<file path="src/rtl/fetch.sv">
// Instruction fetch stage: drives a single-cycle-response instruction memory and feeds decode
// through a registered output stage backed by a one-entry skid buffer, with branch redirect.
module fetch #(
    parameter int                      ADDRESS_SIZE = 32,
    parameter logic [ADDRESS_SIZE-1:0] RESET_PC     = '0
) (
    input  logic                    clk,
    input  logic                    reset,
    input  logic                    stall,
    input  logic                    branch_taken,
    input  logic [ADDRESS_SIZE-1:0] branch_target,
    output logic                    mem_req,
    output logic [ADDRESS_SIZE-1:0] mem_addr,
    input  logic                    mem_ready,
    input  logic [ADDRESS_SIZE-1:0] mem_data,
    output logic [ADDRESS_SIZE-1:0] instruction,
    output logic [ADDRESS_SIZE-1:0] pc_out,
    output logic                    valid,
    output logic [1:0]              fsm_state
);

    // Handshake: a memory transfer happens on an edge where mem_req=1 and mem_ready=1;
    // the output is consumed on an edge where valid=1 and stall=0.
    typedef enum logic [1:0] {
        IDLE  = 2'd0,
        FETCH = 2'd1,
        HOLD  = 2'd2,
        DRAIN = 2'd3
    } state_t;

    state_t                  state, state_n;
    logic [ADDRESS_SIZE-1:0] pc, pc_n;
    logic [ADDRESS_SIZE-1:0] target, target_n;
    logic [ADDRESS_SIZE-1:0] instr_n, pc_out_n;
    logic                    valid_n;
    logic [ADDRESS_SIZE-1:0] skid_data, skid_data_n;
    logic [ADDRESS_SIZE-1:0] skid_pc, skid_pc_n;
    logic                    skid_valid, skid_valid_n;

    logic                    fetch_ret;
    logic                    consumed;
    logic                    out_free;
    logic [ADDRESS_SIZE-1:0] br_aligned;
    logic [ADDRESS_SIZE-1:0] pc_inc;

    assign fsm_state  = state;
    assign br_aligned = branch_target & ~ADDRESS_SIZE'(3);
    assign pc_inc     = pc + ADDRESS_SIZE'(4);
    assign fetch_ret  = (state == FETCH) && mem_ready;
    assign consumed   = valid && !stall;
    assign out_free   = !valid || consumed;

    // pc is left untouched while draining so mem_addr keeps presenting the outstanding address.
    assign mem_req  = (state == FETCH) || (state == DRAIN);
    assign mem_addr = pc;

    always_comb begin
        state_n      = state;
        pc_n         = pc;
        target_n     = target;
        instr_n      = instruction;
        pc_out_n     = pc_out;
        valid_n      = valid;
        skid_data_n  = skid_data;
        skid_pc_n    = skid_pc;
        skid_valid_n = skid_valid;

        if (branch_taken) begin
            valid_n      = 1'b0;
            instr_n      = '0;
            skid_valid_n = 1'b0;
            case (state)
                FETCH: begin
                    if (mem_ready) begin
                        pc_n = br_aligned;
                    end else begin
                        target_n = br_aligned;
                        state_n  = DRAIN;
                    end
                end
                DRAIN: begin
                    if (mem_ready) begin
                        pc_n    = br_aligned;
                        state_n = FETCH;
                    end else begin
                        target_n = br_aligned;
                    end
                end
                default: begin
                    pc_n    = br_aligned;
                    state_n = FETCH;
                end
            endcase
        end else begin
            if (out_free) begin
                if (skid_valid) begin
                    instr_n      = skid_data;
                    pc_out_n     = skid_pc;
                    valid_n      = 1'b1;
                    skid_valid_n = fetch_ret;
                    if (fetch_ret) begin
                        skid_data_n = mem_data;
                        skid_pc_n   = pc;
                    end
                end else if (fetch_ret) begin
                    instr_n  = mem_data;
                    pc_out_n = pc;
                    valid_n  = 1'b1;
                end else begin
                    instr_n = '0;
                    valid_n = 1'b0;
                end
            end else if (fetch_ret) begin
                skid_data_n  = mem_data;
                skid_pc_n    = pc;
                skid_valid_n = 1'b1;
            end

            case (state)
                IDLE: state_n = FETCH;
                FETCH: begin
                    if (mem_ready) begin
                        pc_n = pc_inc;
                        if (valid_n && skid_valid_n) state_n = HOLD;
                    end
                end
                HOLD: begin
                    if (consumed) state_n = FETCH;
                end
                DRAIN: begin
                    if (mem_ready) begin
                        pc_n    = target;
                        state_n = FETCH;
                    end
                end
                default: state_n = IDLE;
            endcase
        end
    end

    always_ff @(posedge clk or posedge reset) begin
        if (reset) begin
            state       <= IDLE;
            pc          <= RESET_PC;
            target      <= RESET_PC;
            instruction <= '0;
            pc_out      <= '0;
            valid       <= 1'b0;
            skid_data   <= '0;
            skid_pc     <= '0;
            skid_valid  <= 1'b0;
        end else begin
            state       <= state_n;
            pc          <= pc_n;
            target      <= target_n;
            instruction <= instr_n;
            pc_out      <= pc_out_n;
            valid       <= valid_n;
            skid_data   <= skid_data_n;
            skid_pc     <= skid_pc_n;
            skid_valid  <= skid_valid_n;
        end
    end

endmodule

</file>
<file path="config.mk">
export PLATFORM = asap7
export DESIGN_NAME = fetch
export DESIGN_NICKNAME = d
export VERILOG_FILES = /design/src/rtl/fetch.sv
export SDC_FILE = /design/constraint.sdc
export NUM_CORES = 1
export LEC_CHECK = 0
export BUFFER_PORTS_ARGS = -buffer_cell BUFx2_ASAP7_75t_R
export CAP_MARGIN = 5
export CORE_MARGIN = 1
export CORE_UTILIZATION = 58
export CORNER = TC
export DETAILED_ROUTE_END_ITERATION = 16
export PLACE_DENSITY = 0.82
export RECOVER_POWER = 50
export REMOVE_ABC_BUFFERS = 1
export SYNTH_ARGS = -nofsm -noshare
export SYNTH_HDL_FRONTEND = slang
export SYNTH_SLANG_ARGS = --single-unit
</file>
<file path="constraint.sdc">
# times in ps, capacitances in fF
create_clock -name clk -period 730 [get_ports clk]
set_clock_uncertainty 5 [all_clocks]
set_input_delay 36.5 -clock clk [delete_from_list [all_inputs] [get_ports clk]]
set_output_delay 36.5 -clock clk [all_outputs]
set_load 2 [all_outputs]
</file>
Word level (Yosys, flattened, before mapping)
Index checks and enable logic that the tools add are counted.
{ "word_totals": {"reg_bits": 194, "latchBits": 0, "ram_bits": 0, "romBits": 0, "in_bits": 69, "n_memories": 0} }
{ "op_classes": {"addsub": 1, "multipliers": 0, "div_mod_pow": 0, "order_cmp": 0, "eq_ne": 10, "shifts": 0, "n_mux": 36, "bitwise": 2, "reduce_logical": 17} }
{ "ops": {"columns": ["cell", "count"], "rows": [
  ["$mux 32", 17],
  ["$pmux 32 s2", 1],
  ["$add 32x3->32 const B", 1],
  ["$mux 2", 6],
  ["$ne 3x3->1 const B", 4],
  ["$mux 1", 10],
  ["$pmux 2 s4", 1],
  ["$reduce_and 4->1", 2],
  ["$ne 3x2->1 const B", 2],
  ["$reduce_and 3->1", 2],
  ["$eq 2x2->1 const B", 2],
  ["$pmux 2 s2", 1],
  ["$reduce_bool 2->1", 2],
  ["$logic_and 1x1->1", 3],
  ["$reduce_bool 3->1", 1],
  ["$eq 2x1->1 const B", 1],
  ["$logic_not 1->1", 2],
  ["$logic_not 2->1", 1],
  ["$logic_or 1x1->1", 2],
  ["$ne 2x2->1 const B", 1],
  ["$not 1->1", 2],
  ["$reduce_and 2->1", 1],
  ["$reduce_or 2->1", 1]
]} }

Logic depth before layout (Yosys ltp)
Gate-level depths: netlist (run 1).
{ "logic_depth": {"word_depth": 11, "ltp_mapped": 9} }

Least setup slack after synthesis (run 1)
OpenSTA, ideal clock, no wires.
{ "synth_path": {"path_type": "reg2reg", "start": "register pc[3], in the netlist mem_addr[3]", "end": "register pc[28], in the netlist mem_addr[28]", "setup_time_ps": 18.8, "arrival_time_ps": 311.4, "setup_slack_ps": 394.9, "path_stages_with_launch": 9, "cell_sequence": "DFFASRHQNx1 OR5x1 BUFx3 OR4x1 BUFx6f BUFx12f OR5x1 OAI21x1 OA21x2"} }
{ "synth_between": {"elab_chain_len": 4} }
{ "synth_lines": {"columns": ["element", "line_no", "text"], "rows": [
  ["from (decl)", "32", "logic [ADDRESS_SIZE-1:0] pc, pc_n;"],
  ["from (signal assigned)", "154", "pc <= pc_n;"],
  ["$add 32x3->32", "48", "assign pc_inc = pc + ADDRESS_SIZE'(4);"],
  ["$mux 32", "122", "if (mem_ready) begin"],
  ["$pmux 32 s2", "119", "case (state)"],
  ["$mux 32", "68", "if (branch_taken) begin"]
]} }
No other way between the ends. The select of a mux whose other input is x is not followed.
A chain may end at the register's enable or synchronous reset.

==> results of run 1 <==
-- synthesized netlist by cell type, types with 2 or more instances --
library cell / count / share of area
AND2x2: 8 / 0.0048
AND3x1: 13 / 0.0078
AO21x1: 53 / 0.032
AO221x1: 6 / 0.0060
AO22x1: 8 / 0.0072
AO22x2: 2 / 0.0020
AOI211x1: 2 / 0.0024
AOI21x1: 6 / 0.0048
AOI221x1: 4 / 0.0056
BUFx2: 77 / 0.039
BUFx3: 2 / 0.0012
BUFx6f: 2 / 0.0020
DFFASRHQNx1: 188 / 0.49
INVx1: 149 / 0.045
NAND2x1: 131 / 0.079
NOR2x1: 6 / 0.0036
NOR3x1: 2 / 0.0022
OA211x2: 43 / 0.035
OA21x2: 120 / 0.085
OA22x2: 32 / 0.032
OA31x2: 5 / 0.0075
OAI21x1: 28 / 0.023
OAI22x1: 36 / 0.036
OR2x2: 7 / 0.0042
OR3x1: 26 / 0.016
OR4x1: 10 / 0.0070
OR5x1: 6 / 0.0048
XNOR2x2: 6 / 0.0066
-- metal layers --
| layer | vias to the layer above | routed length, µm |
|---|---|---|
| M7 | - | 0 |
| M6 | 0 | 0 |
| M5 | 0 | 77 |
| M4 | 99 | 373 |
| M3 | 804 | 1566 |
| M2 | 6094 | 1148 |
| M1 | 4032 | - |
-- sequential cells by signal, summed over array words and instances (netlist names) --
signal       cells
fsm_state        2
skid_pc         30
target          30
pc_out          30
mem_addr        30
instruction     32
valid            1
skid_data       32
skid_valid       1
-- worst max-delay path, stage by stage --
cell    delay, ps
BUFx2          15
BUFx2          17
BUFx2          17
BUFx2          18
INVx1         280
BUFx6f        140
-- area by class of cell --
type,count,area [µm²],area share
tie cells,192,8.398,0.04652
multi-input cells,564,60.62,0.3358
repair buffers,326,24.22,0.1341
clock buffers,19,3.747,0.02076
well taps,116,3.383,0.01874
inverters,150,6.576,0.03642
flip-flops and latches,188,71.27,0.3948
clock inverters,13,2.318,0.01284
-- cell families after synthesis --
logic type             count (synthesis)
AO/OA/AOI/OAI                        349
buffers and inverters                232
AND/OR/NAND/NOR                      209
flip-flops                           188
XOR/XNOR                               6
other                                  2
-- cell usage in the layout, fill, tap and decap left out, types with 2 or more instances in the layout --
master	instances
BUFx2	315
DFFASRHQNx1	188
TIEHIx1	188
INVx1	149
NAND2x1	131
OA21x2	120
AO21x1	52
OA211x2	43
OAI22x1	36
OA22x2	32
OAI21x1	28
OR3x1	26
BUFx10	18
AND3x1	13
OR4x1	10
AND2x2	8
AO22x1	8
OR2x2	7
BUFx3	7
NOR2x1	6
AOI21x1	6
OR5x1	6
AO221x1	6
XNOR2x2	6
OA31x2	5
INVx5	5
AOI221x1	4
TIELOx1	4
BUFx6f	3
AO22x2	2
AOI211x1	2
NOR3x1	2
INVx4	2
CKINVDCx6p67	2
-- report_power, final --
| part | leakage [nW] | total [mW] | internal (mW) | switching (mW) |
|---|---|---|---|---|
| clock | 7.53 | 0.249 | 0.119 | 0.130 |
| sequential | 33.7 | 0.401 | 0.351 | 0.0502 |
| combinational | 80.4 | 0.269 | 0.140 | 0.129 |
-- stage by stage --
stage	hold WS, ps	area [µm²]	worst slack [ps]	std cells
CTS	0.7406	178.9	283.0	1545
global route	0.2447	180.5	215.6	1568
floorplan	26.11	146.9	15.15	1094
global placement	51.72	163.1	260.3	1382
detailed placement	52.15	163.3	257.3	1383
finish	1.905	180.5	243.7	1568
-- worst paths after layout --
path,start,to,slack (ps)
max in group clk,valid,pc_out[11],314
worst min-delay path,mem_data[31],skid_data[31],2
worst min register to register,instruction[7],instruction[7],51
worst max register to register,valid,pc_out[11],314
min in group asynchronous,reset,skid_data[31],172
worst max-delay path,reset,skid_data[9],244
==> qor.yml, run 1 <==
die:
  core_um2: 246.9
  die_x_um: 17.80
  pin_count: 169
  start_util: 0.5867
  die_height_um: 17.80
  die-area_um2: 317.0
  rows: 58
pwr:
  leakagePower_nw: 121.6
  powerDensity_mw_per_mm2: 5089
  total_power_mw: 0.9187
  ir_drop_mv: 1.945
clocking:
  cts.clk_slew.worst_paths_ps: 22
  postCtsSetupRepairBufs: 0
  cts.htree.levels: 4
  cts_tree: "done"
  ctsResizeCount: 0
  cts_sinks: 188
  root_buffer: "BUFx4"
  postCtsHoldBufs: 130
  clock_latency_ps: 87
  clk_path_buf_depth: 2
  cts_buffers: 17
yosys:
  synth_compound_area_frac: 0.2823
  async_reset_ff_frac: 1.000
  synthAdderAreaFrac: 0
  synth-simple-area-share: 0.1294
  syn_area_um2: 144.9
  synth_top_flop_cell: "DFFASRHQNx1"
  synth.avg_cell_area_um2: 0.1469
  synth_comb_area_leader: "compound AO/OA/AOI/OAI gates"
  yosys.area_share.xor_xnor: 0.006642
  synth-seq-cells: 188
  synthCells: 986
  yosysWarnings: 1
  ys_types: 36
  ys_seq_area_frac: 0.4919
global_route:
  grt_pass1_wl_um: 5033
  m4_usage: 0.02664
  use_m3: 0.2386
  grt.busiest_layer: "M2"
  use_m2: 0.2980
  grt_max_degree: 106
  grt.total_usage: 0.1193
  gr-total-overflow: 0
  grt_pass1_vias: 9962
routing:
  via_per_inst: 7.034
  drc: 0
  ant_nets: 0
  wl_um: 3164
  first_iter_violations: 340
  vias: 11030
  drtPass1Iterations: 4
  avgRoutedWirePerCell_um: 2.018
timing:
  slew_violations: 85
  post-route-min-period_ps: 486.3
  tightest_slew_ps: 788.1
  setup_viol: 0
  fin_crit_sh: 0.6661
  final.setup.tns_ps: 0
  relSlewSlack: -1.463
  grt_setup_unrepaired: "false"
  hold_viol_final: 0
  max_freq_mhz: 2056
layout:
  utilization: 0.7311
  diodes: 0
  drive_above_1_share: 0.4029
  nNetsFinal: 1508
  nFillCells: 1247
  syn2layout_area_growth_pct: 24.61
hold_path:
  hp-class: "in2reg"
  worstHoldPathCells: 4
worst_setup_path:
  ff2ff_path_depth: 4
  arrival_ps: 584
  cp-end-kind: "async pin"
  worstPathMaxFanout: 105
  startpoint_type: "input pin"
  critPathRequiredTime_ps: 828
  path_class: "in2async"
job:
  max-cap-violations: 1
place:
  gp_congestion: 0.5537
  numPortBuffers: 162
  place_hpwl_um: 1951
outcome:
  outcome: "finished, violations left"
  violations: "capacitance limit, slew limit"
(Power assumes the default switching activity.)
==> inputs of run 2 (changes only) <==
==> constraint.sdc (replaced) <==
# times in ps, capacitances in fF
create_clock -name clk -period 500 [get_ports clk]
set_clock_uncertainty 5 [all_clocks]
set_input_delay 25 -clock clk [delete_from_list [all_inputs] [get_ports clk]]
set_output_delay 25 -clock clk [all_outputs]
set_load 2 [all_outputs]
==> qor.yml, run 2 (synthesized netlist as in run 1, its figures left out) <==
clocking:
  ctsResizeCount: 0
  cts.clk_slew.worst_paths_ps: 18
  postCtsSetupRepairBufs: 0
  postCtsHoldBufs: 197
  cts_sinks: 188
  clock_latency_ps: 86
  cts_tree: "done"
  root_buffer: "BUFx4"
  cts_buffers: 17
  clk_path_buf_depth: 2
  cts.htree.levels: 4
die:
  die_height_um: 17.80
  rows: 58
  pin_count: 169
  core_um2: 246.9
  die_x_um: 17.80
  die-area_um2: 317.0
  start_util: 0.5867
layout:
  final_common_cell: "BUFx2"
  final_cell_mix: "363 x BUFx2, 188 x DFFASRHQNx1, 188 x TIEHIx1, 148 x INVx1, 131 x NAND2x1"
  syn2layout_area_growth_pct: 27.10
  final_cell_area_um2: 184.1
  drive_above_1_share: 0.4242
  diodes: 0
  nFillCells: 1212
  reg_top3: "instruction: 32 flops, skid_data: 32 flops"
  nNetsFinal: 1561
job:
  max-cap-violations: 1
timing:
  max_freq_mhz: 2399
  layout_setup_ws_ps: 83.12
  slew_violations: 75
  setup_viol: 0
  final.setup.tns_ps: 0
  tightest_slew_ps: 642.6
  post-route-min-period_ps: 416.9
  relSlewSlack: -1.008
  fin_crit_sh: 0.8338
  hold_viol_final: 0
  grt_setup_unrepaired: "false"
worst_setup_path:
  startpoint_type: "input pin"
  critPathRequiredTime_ps: 597
  worstPathMaxFanout: 76
  r2r-end: "skid_pc[11]"
  ff2ff_path_depth: 6
  critical-path-max-stage-delay_ps: 259
  timing.rr.start: "skid_valid"
  path_class: "in2async"
  r2r_slack_ps: 102
  arrival_ps: 514
  cp_num_buf_inv: 5
  cp_top_family: "buffers and inverters"
  critical_path.slowest_cell: "INVx1"
  cpMostUsedCell: "BUFx2"
  cp-end-kind: "async pin"
  cp_cell_sequence: "BUFx2, BUFx2, BUFx2, INVx1, BUFx10"
place:
  place_hpwl_um: 1993
  dp_slack_ps: 131.0
  placed_area_um2: 164.0
  gp_congestion: 0.5441
  numPortBuffers: 162
routing:
  m3_length_um: 1610
  wl_um: 3176
  top_layer_used: "M5"
  wl_m2_um: 1093
  vias: 11320
  drtPass1Iterations: 4
  drc: 0
  via_per_inst: 6.990
  avgRoutedWirePerCell_um: 1.960
  first_iter_violations: 282
  ant_nets: 0
  wl_m4_um: 402
pwr:
  powerDensity_mw_per_mm2: 7347
  ir_drop_mv: 2.987
  leakagePower_nw: 126.5
outcome:
  outcome: "finished, violations left"
  violations: "capacitance limit, slew limit"
global_route:
  grt.total_usage: 0.1202
  grt_pass1_vias: 10310
  grt_max_degree: 77
  grt_pass1_wl_um: 5096
  gr-total-overflow: 0
hold_path:
  worstHoldPathCells: 6
  min_to: "instruction[16]"
  hp-class: "in2reg"
  hold_path_startpoint: "mem_data[16]"
[run 2: layout make-up]
class	count	area, µm²	area share
sequential	188	71.27	0.3870
multi-input combinational	564	60.62	0.3292
timing repair buffer	379	28.34	0.1539
tie	192	8.398	0.04561
inverter	150	6.590	0.03579
clock buffer	19	3.645	0.01979
tap	116	3.383	0.01837
clock inverter	12	1.895	0.01029
[run 2: power by group]
part	switching (mW)	internal, mW	total, mW	leakage (nW)
clock	0.178	0.165	0.343	6.99
sequential	0.0740	0.513	0.587	33.7
combinational	0.195	0.228	0.424	85.9
[run 2: worst register-to-register path, stage delays in order (launching register included)]
cell and delay (ps):
DFFASRHQNx1 68, BUFx2 69, OA21x2 44, OR3x1 36
BUFx3 78, NAND2x1 53, OA21x2 26
[run 2: how the worst max path moves through the flow]
stage | start | endpoint | slack (ps) | cells after the start
2_1_floorplan | skid_valid | skid_data[0] | -215 | 3
3_3_place_gp | skid_valid | skid_pc[9] | 133 | 6
3_5_place_dp | skid_valid | skid_pc[30] | 131 | 6
4_1_cts | skid_valid | skid_pc[30] | 128 | 6
5_1_grt | reset | skid_pc[23] | 59 | 5
6_report | reset | skid_pc[23] | 83 | 5
[run 2: metal layers]
metal,track usage,up-vias
M7,0,-
M6,0,0
M5,0.02274,0
M4,0.02884,93
M3,0.2443,889
M2,0.2951,6205
M1,-,4137
[run 2: metrics by stage]
step / total power, mW / utilization / hold slack [ps] / instances
6_report: 1.353 / 0.7457 / 3.248 / 1620
5_1_grt: 1.394 / 0.7457 / 0.05934 / 1620
4_1_cts: 1.352 / 0.7448 / 0.5434 / 1617
3_5_place_dp: 0.9644 / 0.6642 / 49.01 / 1389
3_3_place_gp: 0.9569 / 0.6630 / 48.73 / 1387
2_1_floorplan: 0.8752 / - / 14.61 / 1094
==> inputs of run 3 (changes only) <==
--- a/config.mk
+++ b/config.mk
@@ -5,6 +5,7 @@
 export SDC_FILE = /design/constraint.sdc
 export NUM_CORES = 1
 export LEC_CHECK = 0
+export ABC_AREA = 1
 export BUFFER_PORTS_ARGS = -buffer_cell BUFx2_ASAP7_75t_R
 export CAP_MARGIN = 5
 export CORE_MARGIN = 1
==> constraint.sdc (replaced) <==
# times in ps, capacitances in fF
create_clock -name clk -period 440 [get_ports clk]
set_clock_uncertainty 5 [all_clocks]
set_input_delay 22 -clock clk [delete_from_list [all_inputs] [get_ports clk]]
set_output_delay 22 -clock clk [all_outputs]
set_load 2 [all_outputs]
==> qor.yml, run 3 <==
yosys:
  synthCells: 1082
  synth_commonest_cells: "188 x DFFASRHQNx1, 188 x NOR2x1, 159 x AO21x1, 121 x INVx1, 76 x NAND2x1"
  async_reset_ff_frac: 1.000
  synth-seq-cells: 188
  syn_area_um2: 151.7
  synth_comb_area_leader: "compound AO/OA/AOI/OAI gates"
  ys_seq_area_frac: 0.4697
  synth_top_flop_cell: "DFFASRHQNx1"
  synth_compound_area_frac: 0.2440
  yosysTopAreaCell: "DFFASRHQNx1"
  synth_top_cell_area_share: 0.4697
  synth.area.top_cells: "DFFASRHQNx1 47%, NOR2x1 11%, AO21x1 9.2%"
  yosys.area_share.xor_xnor: 0.01057
  synthAdderAreaFrac: 0
  ys_types: 33
  synth-simple-area-share: 0.1933
  yosysWarnings: 1
  synth.avg_cell_area_um2: 0.1402
clocking:
  postCtsSetupRepairBufs: 0
  ctsResizeCount: 0
  root_buffer: "BUFx4"
  clock_latency_ps: 86
  cts_tree: "done"
  cts_buffers: 17
  cts.htree.levels: 4
  postCtsHoldBufs: 224
  cts_sinks: 188
  cts.clk_slew.worst_paths_ps: 21
  clk_path_buf_depth: 2
routing:
  wl_um: 3306
  via_per_inst: 6.733
  wl_m4_um: 410
  wl_m2_um: 1127
  avgRoutedWirePerCell_um: 1.879
  drc: 0
  drtPass1Iterations: 4
  first_iter_violations: 300
  vias: 11840
  ant_nets: 0
  m3_length_um: 1655
layout:
  diodes: 0
  utilization: 0.7519
  final_cells: 1759
  final_cell_mix: "398 x BUFx2, 188 x NOR2x1, 188 x DFFASRHQNx1, 188 x TIEHIx1, 159 x AO21x1"
  syn2layout_area_growth_pct: 27.48
  nNetsFinal: 1698
  nFillCells: 1270
  final_common_cell: "BUFx2"
  drive_above_1_share: 0.3187
  reg_top3: "instruction: 32 flops, skid_data: 32 flops"
timing:
  max_freq_mhz: 2652
  tightest_slew_ps: 229.7
  post-route-min-period_ps: 377.1
  grt_setup_unrepaired: "false"
  slew_violations: 0
  setup_viol: 0
  relSlewSlack: 0.2822
  fin_crit_sh: 0.8570
  hold_slack_ps: 2.551
  hold_viol_final: 0
pwr:
  total_power_mw: 1.905
  p_sw_mw: 0.7059
  ir_drop_mv: 4.926
  powerDensity_mw_per_mm2: 9852
  p_clk_frac: 0.211
  leakagePower_nw: 128.2
  swShare: 0.3705
  seq_power_share: 0.417
  p_int_mw: 1.199
  comb_power_share: 0.371
global_route:
  grt_pass1_vias: 10990
  grt_pass1_wl_um: 5342
  grt_max_degree: 83
  gr-total-overflow: 0
  grt.total_usage: 0.1226
hold_path:
  hold_path_startpoint: "mem_data[17]"
  hp-class: "in2reg"
  worstHoldPathCells: 5
  min_to: "instruction[17]"
worst_setup_path:
  cp-end-kind: "flop"
  startpoint_type: "flop"
  ff2ff_path_depth: 9
  path_class: "reg2reg"
  worstPathMaxFanout: 40
  r2r_slack_ps: 63
  critPathRequiredTime_ps: 515
  arrival_ps: 452
  r2r-end: "skid_data[9]"
  timing.rr.start: "fsm_state[0]"
die:
  die_x_um: 18.17
  start_util: 0.5899
  core_um2: 257.2
  die-area_um2: 330.3
  die_height_um: 18.17
  pin_count: 169
  rows: 59
outcome:
  outcome: "complete, no violations"
place:
  place_hpwl_um: 2127
  gp_congestion: 0.5519
  numPortBuffers: 162
  placed_cells: 1495
job:
  max-cap-violations: 0
-- run 3: cell types whose count changed in the layout (fill, tap and decap cells not counted), moves of 30 or more --
cell     before  now
AO22x1        8   40
NAND2x1     131   76
OAI21x1      28   69
INVx1       148  118
AO21x1       52  159
OA211x2      43    4
BUFx2       363  398
OA21x2      120   11
OA22x2       32    0
NOR2x1        6  188
-- run 3: worst max path at each step --
| stage | start | to | slack (ps) | depth (start not counted) |
|---|---|---|---|---|
| floorplan | skid_valid | fsm_state[0] | -387 | 6 |
| global placement | fsm_state[0] | skid_data[6] | 93 | 7 |
| detailed placement | fsm_state[0] | skid_pc[5] | 92 | 7 |
| CTS | fsm_state[0] | skid_data[9] | 71 | 9 |
| global route | fsm_state[0] | skid_data[9] | 56 | 9 |
| finish | fsm_state[0] | skid_data[9] | 63 | 9 |
-- run 3: metrics by stage --
step	instance area [µm²]	TNS, ps	setup WS [ps]
3_5_place_dp	170.9	0	91.72
2_1_floorplan	153.3	-57514	-386.9
3_3_place_gp	170.9	0	93.21
6_report	193.4	0	62.94
5_1_grt	193.4	0	55.78
4_1_cts	193.0	0	70.67
-- run 3: kinds of logic after synthesis --
| kind of cell | count (synthesis) |
|---|---|
| buf+inv | 204 |
| flops | 188 |
| compound gates | 354 |
| simple gates | 324 |
| xor+xnor | 10 |
| other cells | 2 |
-- run 3: final cells by class --
| cell class | instances | area, µm² | share of cell area |
|---|---|---|---|
| clock buffers | 18 | 3.572 | 0.01847 |
| clock inverters | 13 | 2.129 | 0.01101 |
| inverters | 127 | 5.788 | 0.02993 |
| multi-input cells | 688 | 67.96 | 0.3514 |
| flip-flops and latches | 188 | 71.27 | 0.3685 |
| well taps | 118 | 3.441 | 0.01779 |
| tie cells | 192 | 8.398 | 0.04342 |
| repair buffers | 415 | 30.85 | 0.1595 |
-- run 3: metal layers --
| layer | share of wire | GRT usage | vias up |
|---|---|---|---|
| M1 | - | - | 4417 |
| M2 | 0.34 | 0.2957 | 6367 |
| M5 | 0.034 | 0.02645 | 0 |
| M3 | 0.50 | 0.2533 | 936 |
| M4 | 0.12 | 0.02714 | 124 |
| M7 | 0 | 0 | - |
| M6 | 0 | 0 | 0 |
-- run 3: worst max-delay path, cell delays in order (launching register included) --
cell         delay, ps
DFFASRHQNx1        102
INVx5               21
AND3x4              42
INVx3               16
NOR2x2              13
AND2x4              22
BUFx3               58
NOR2x1              25
AO21x2              29
BUFx2               20
-- run 3: power by group through the flow --
| stage | clock, mW | sequential [mW] | combinational (mW) |
|---|---|---|---|
| CTS | 0.404 | 0.794 | 0.702 |
| detailed placement | 0 | 0.804 | 0.646 |
| finish | 0.403 | 0.795 | 0.708 |
| floorplan | 0 | 0.793 | 0.509 |
| global placement | 0 | 0.802 | 0.637 |
| global route | 0.418 | 0.804 | 0.743 |
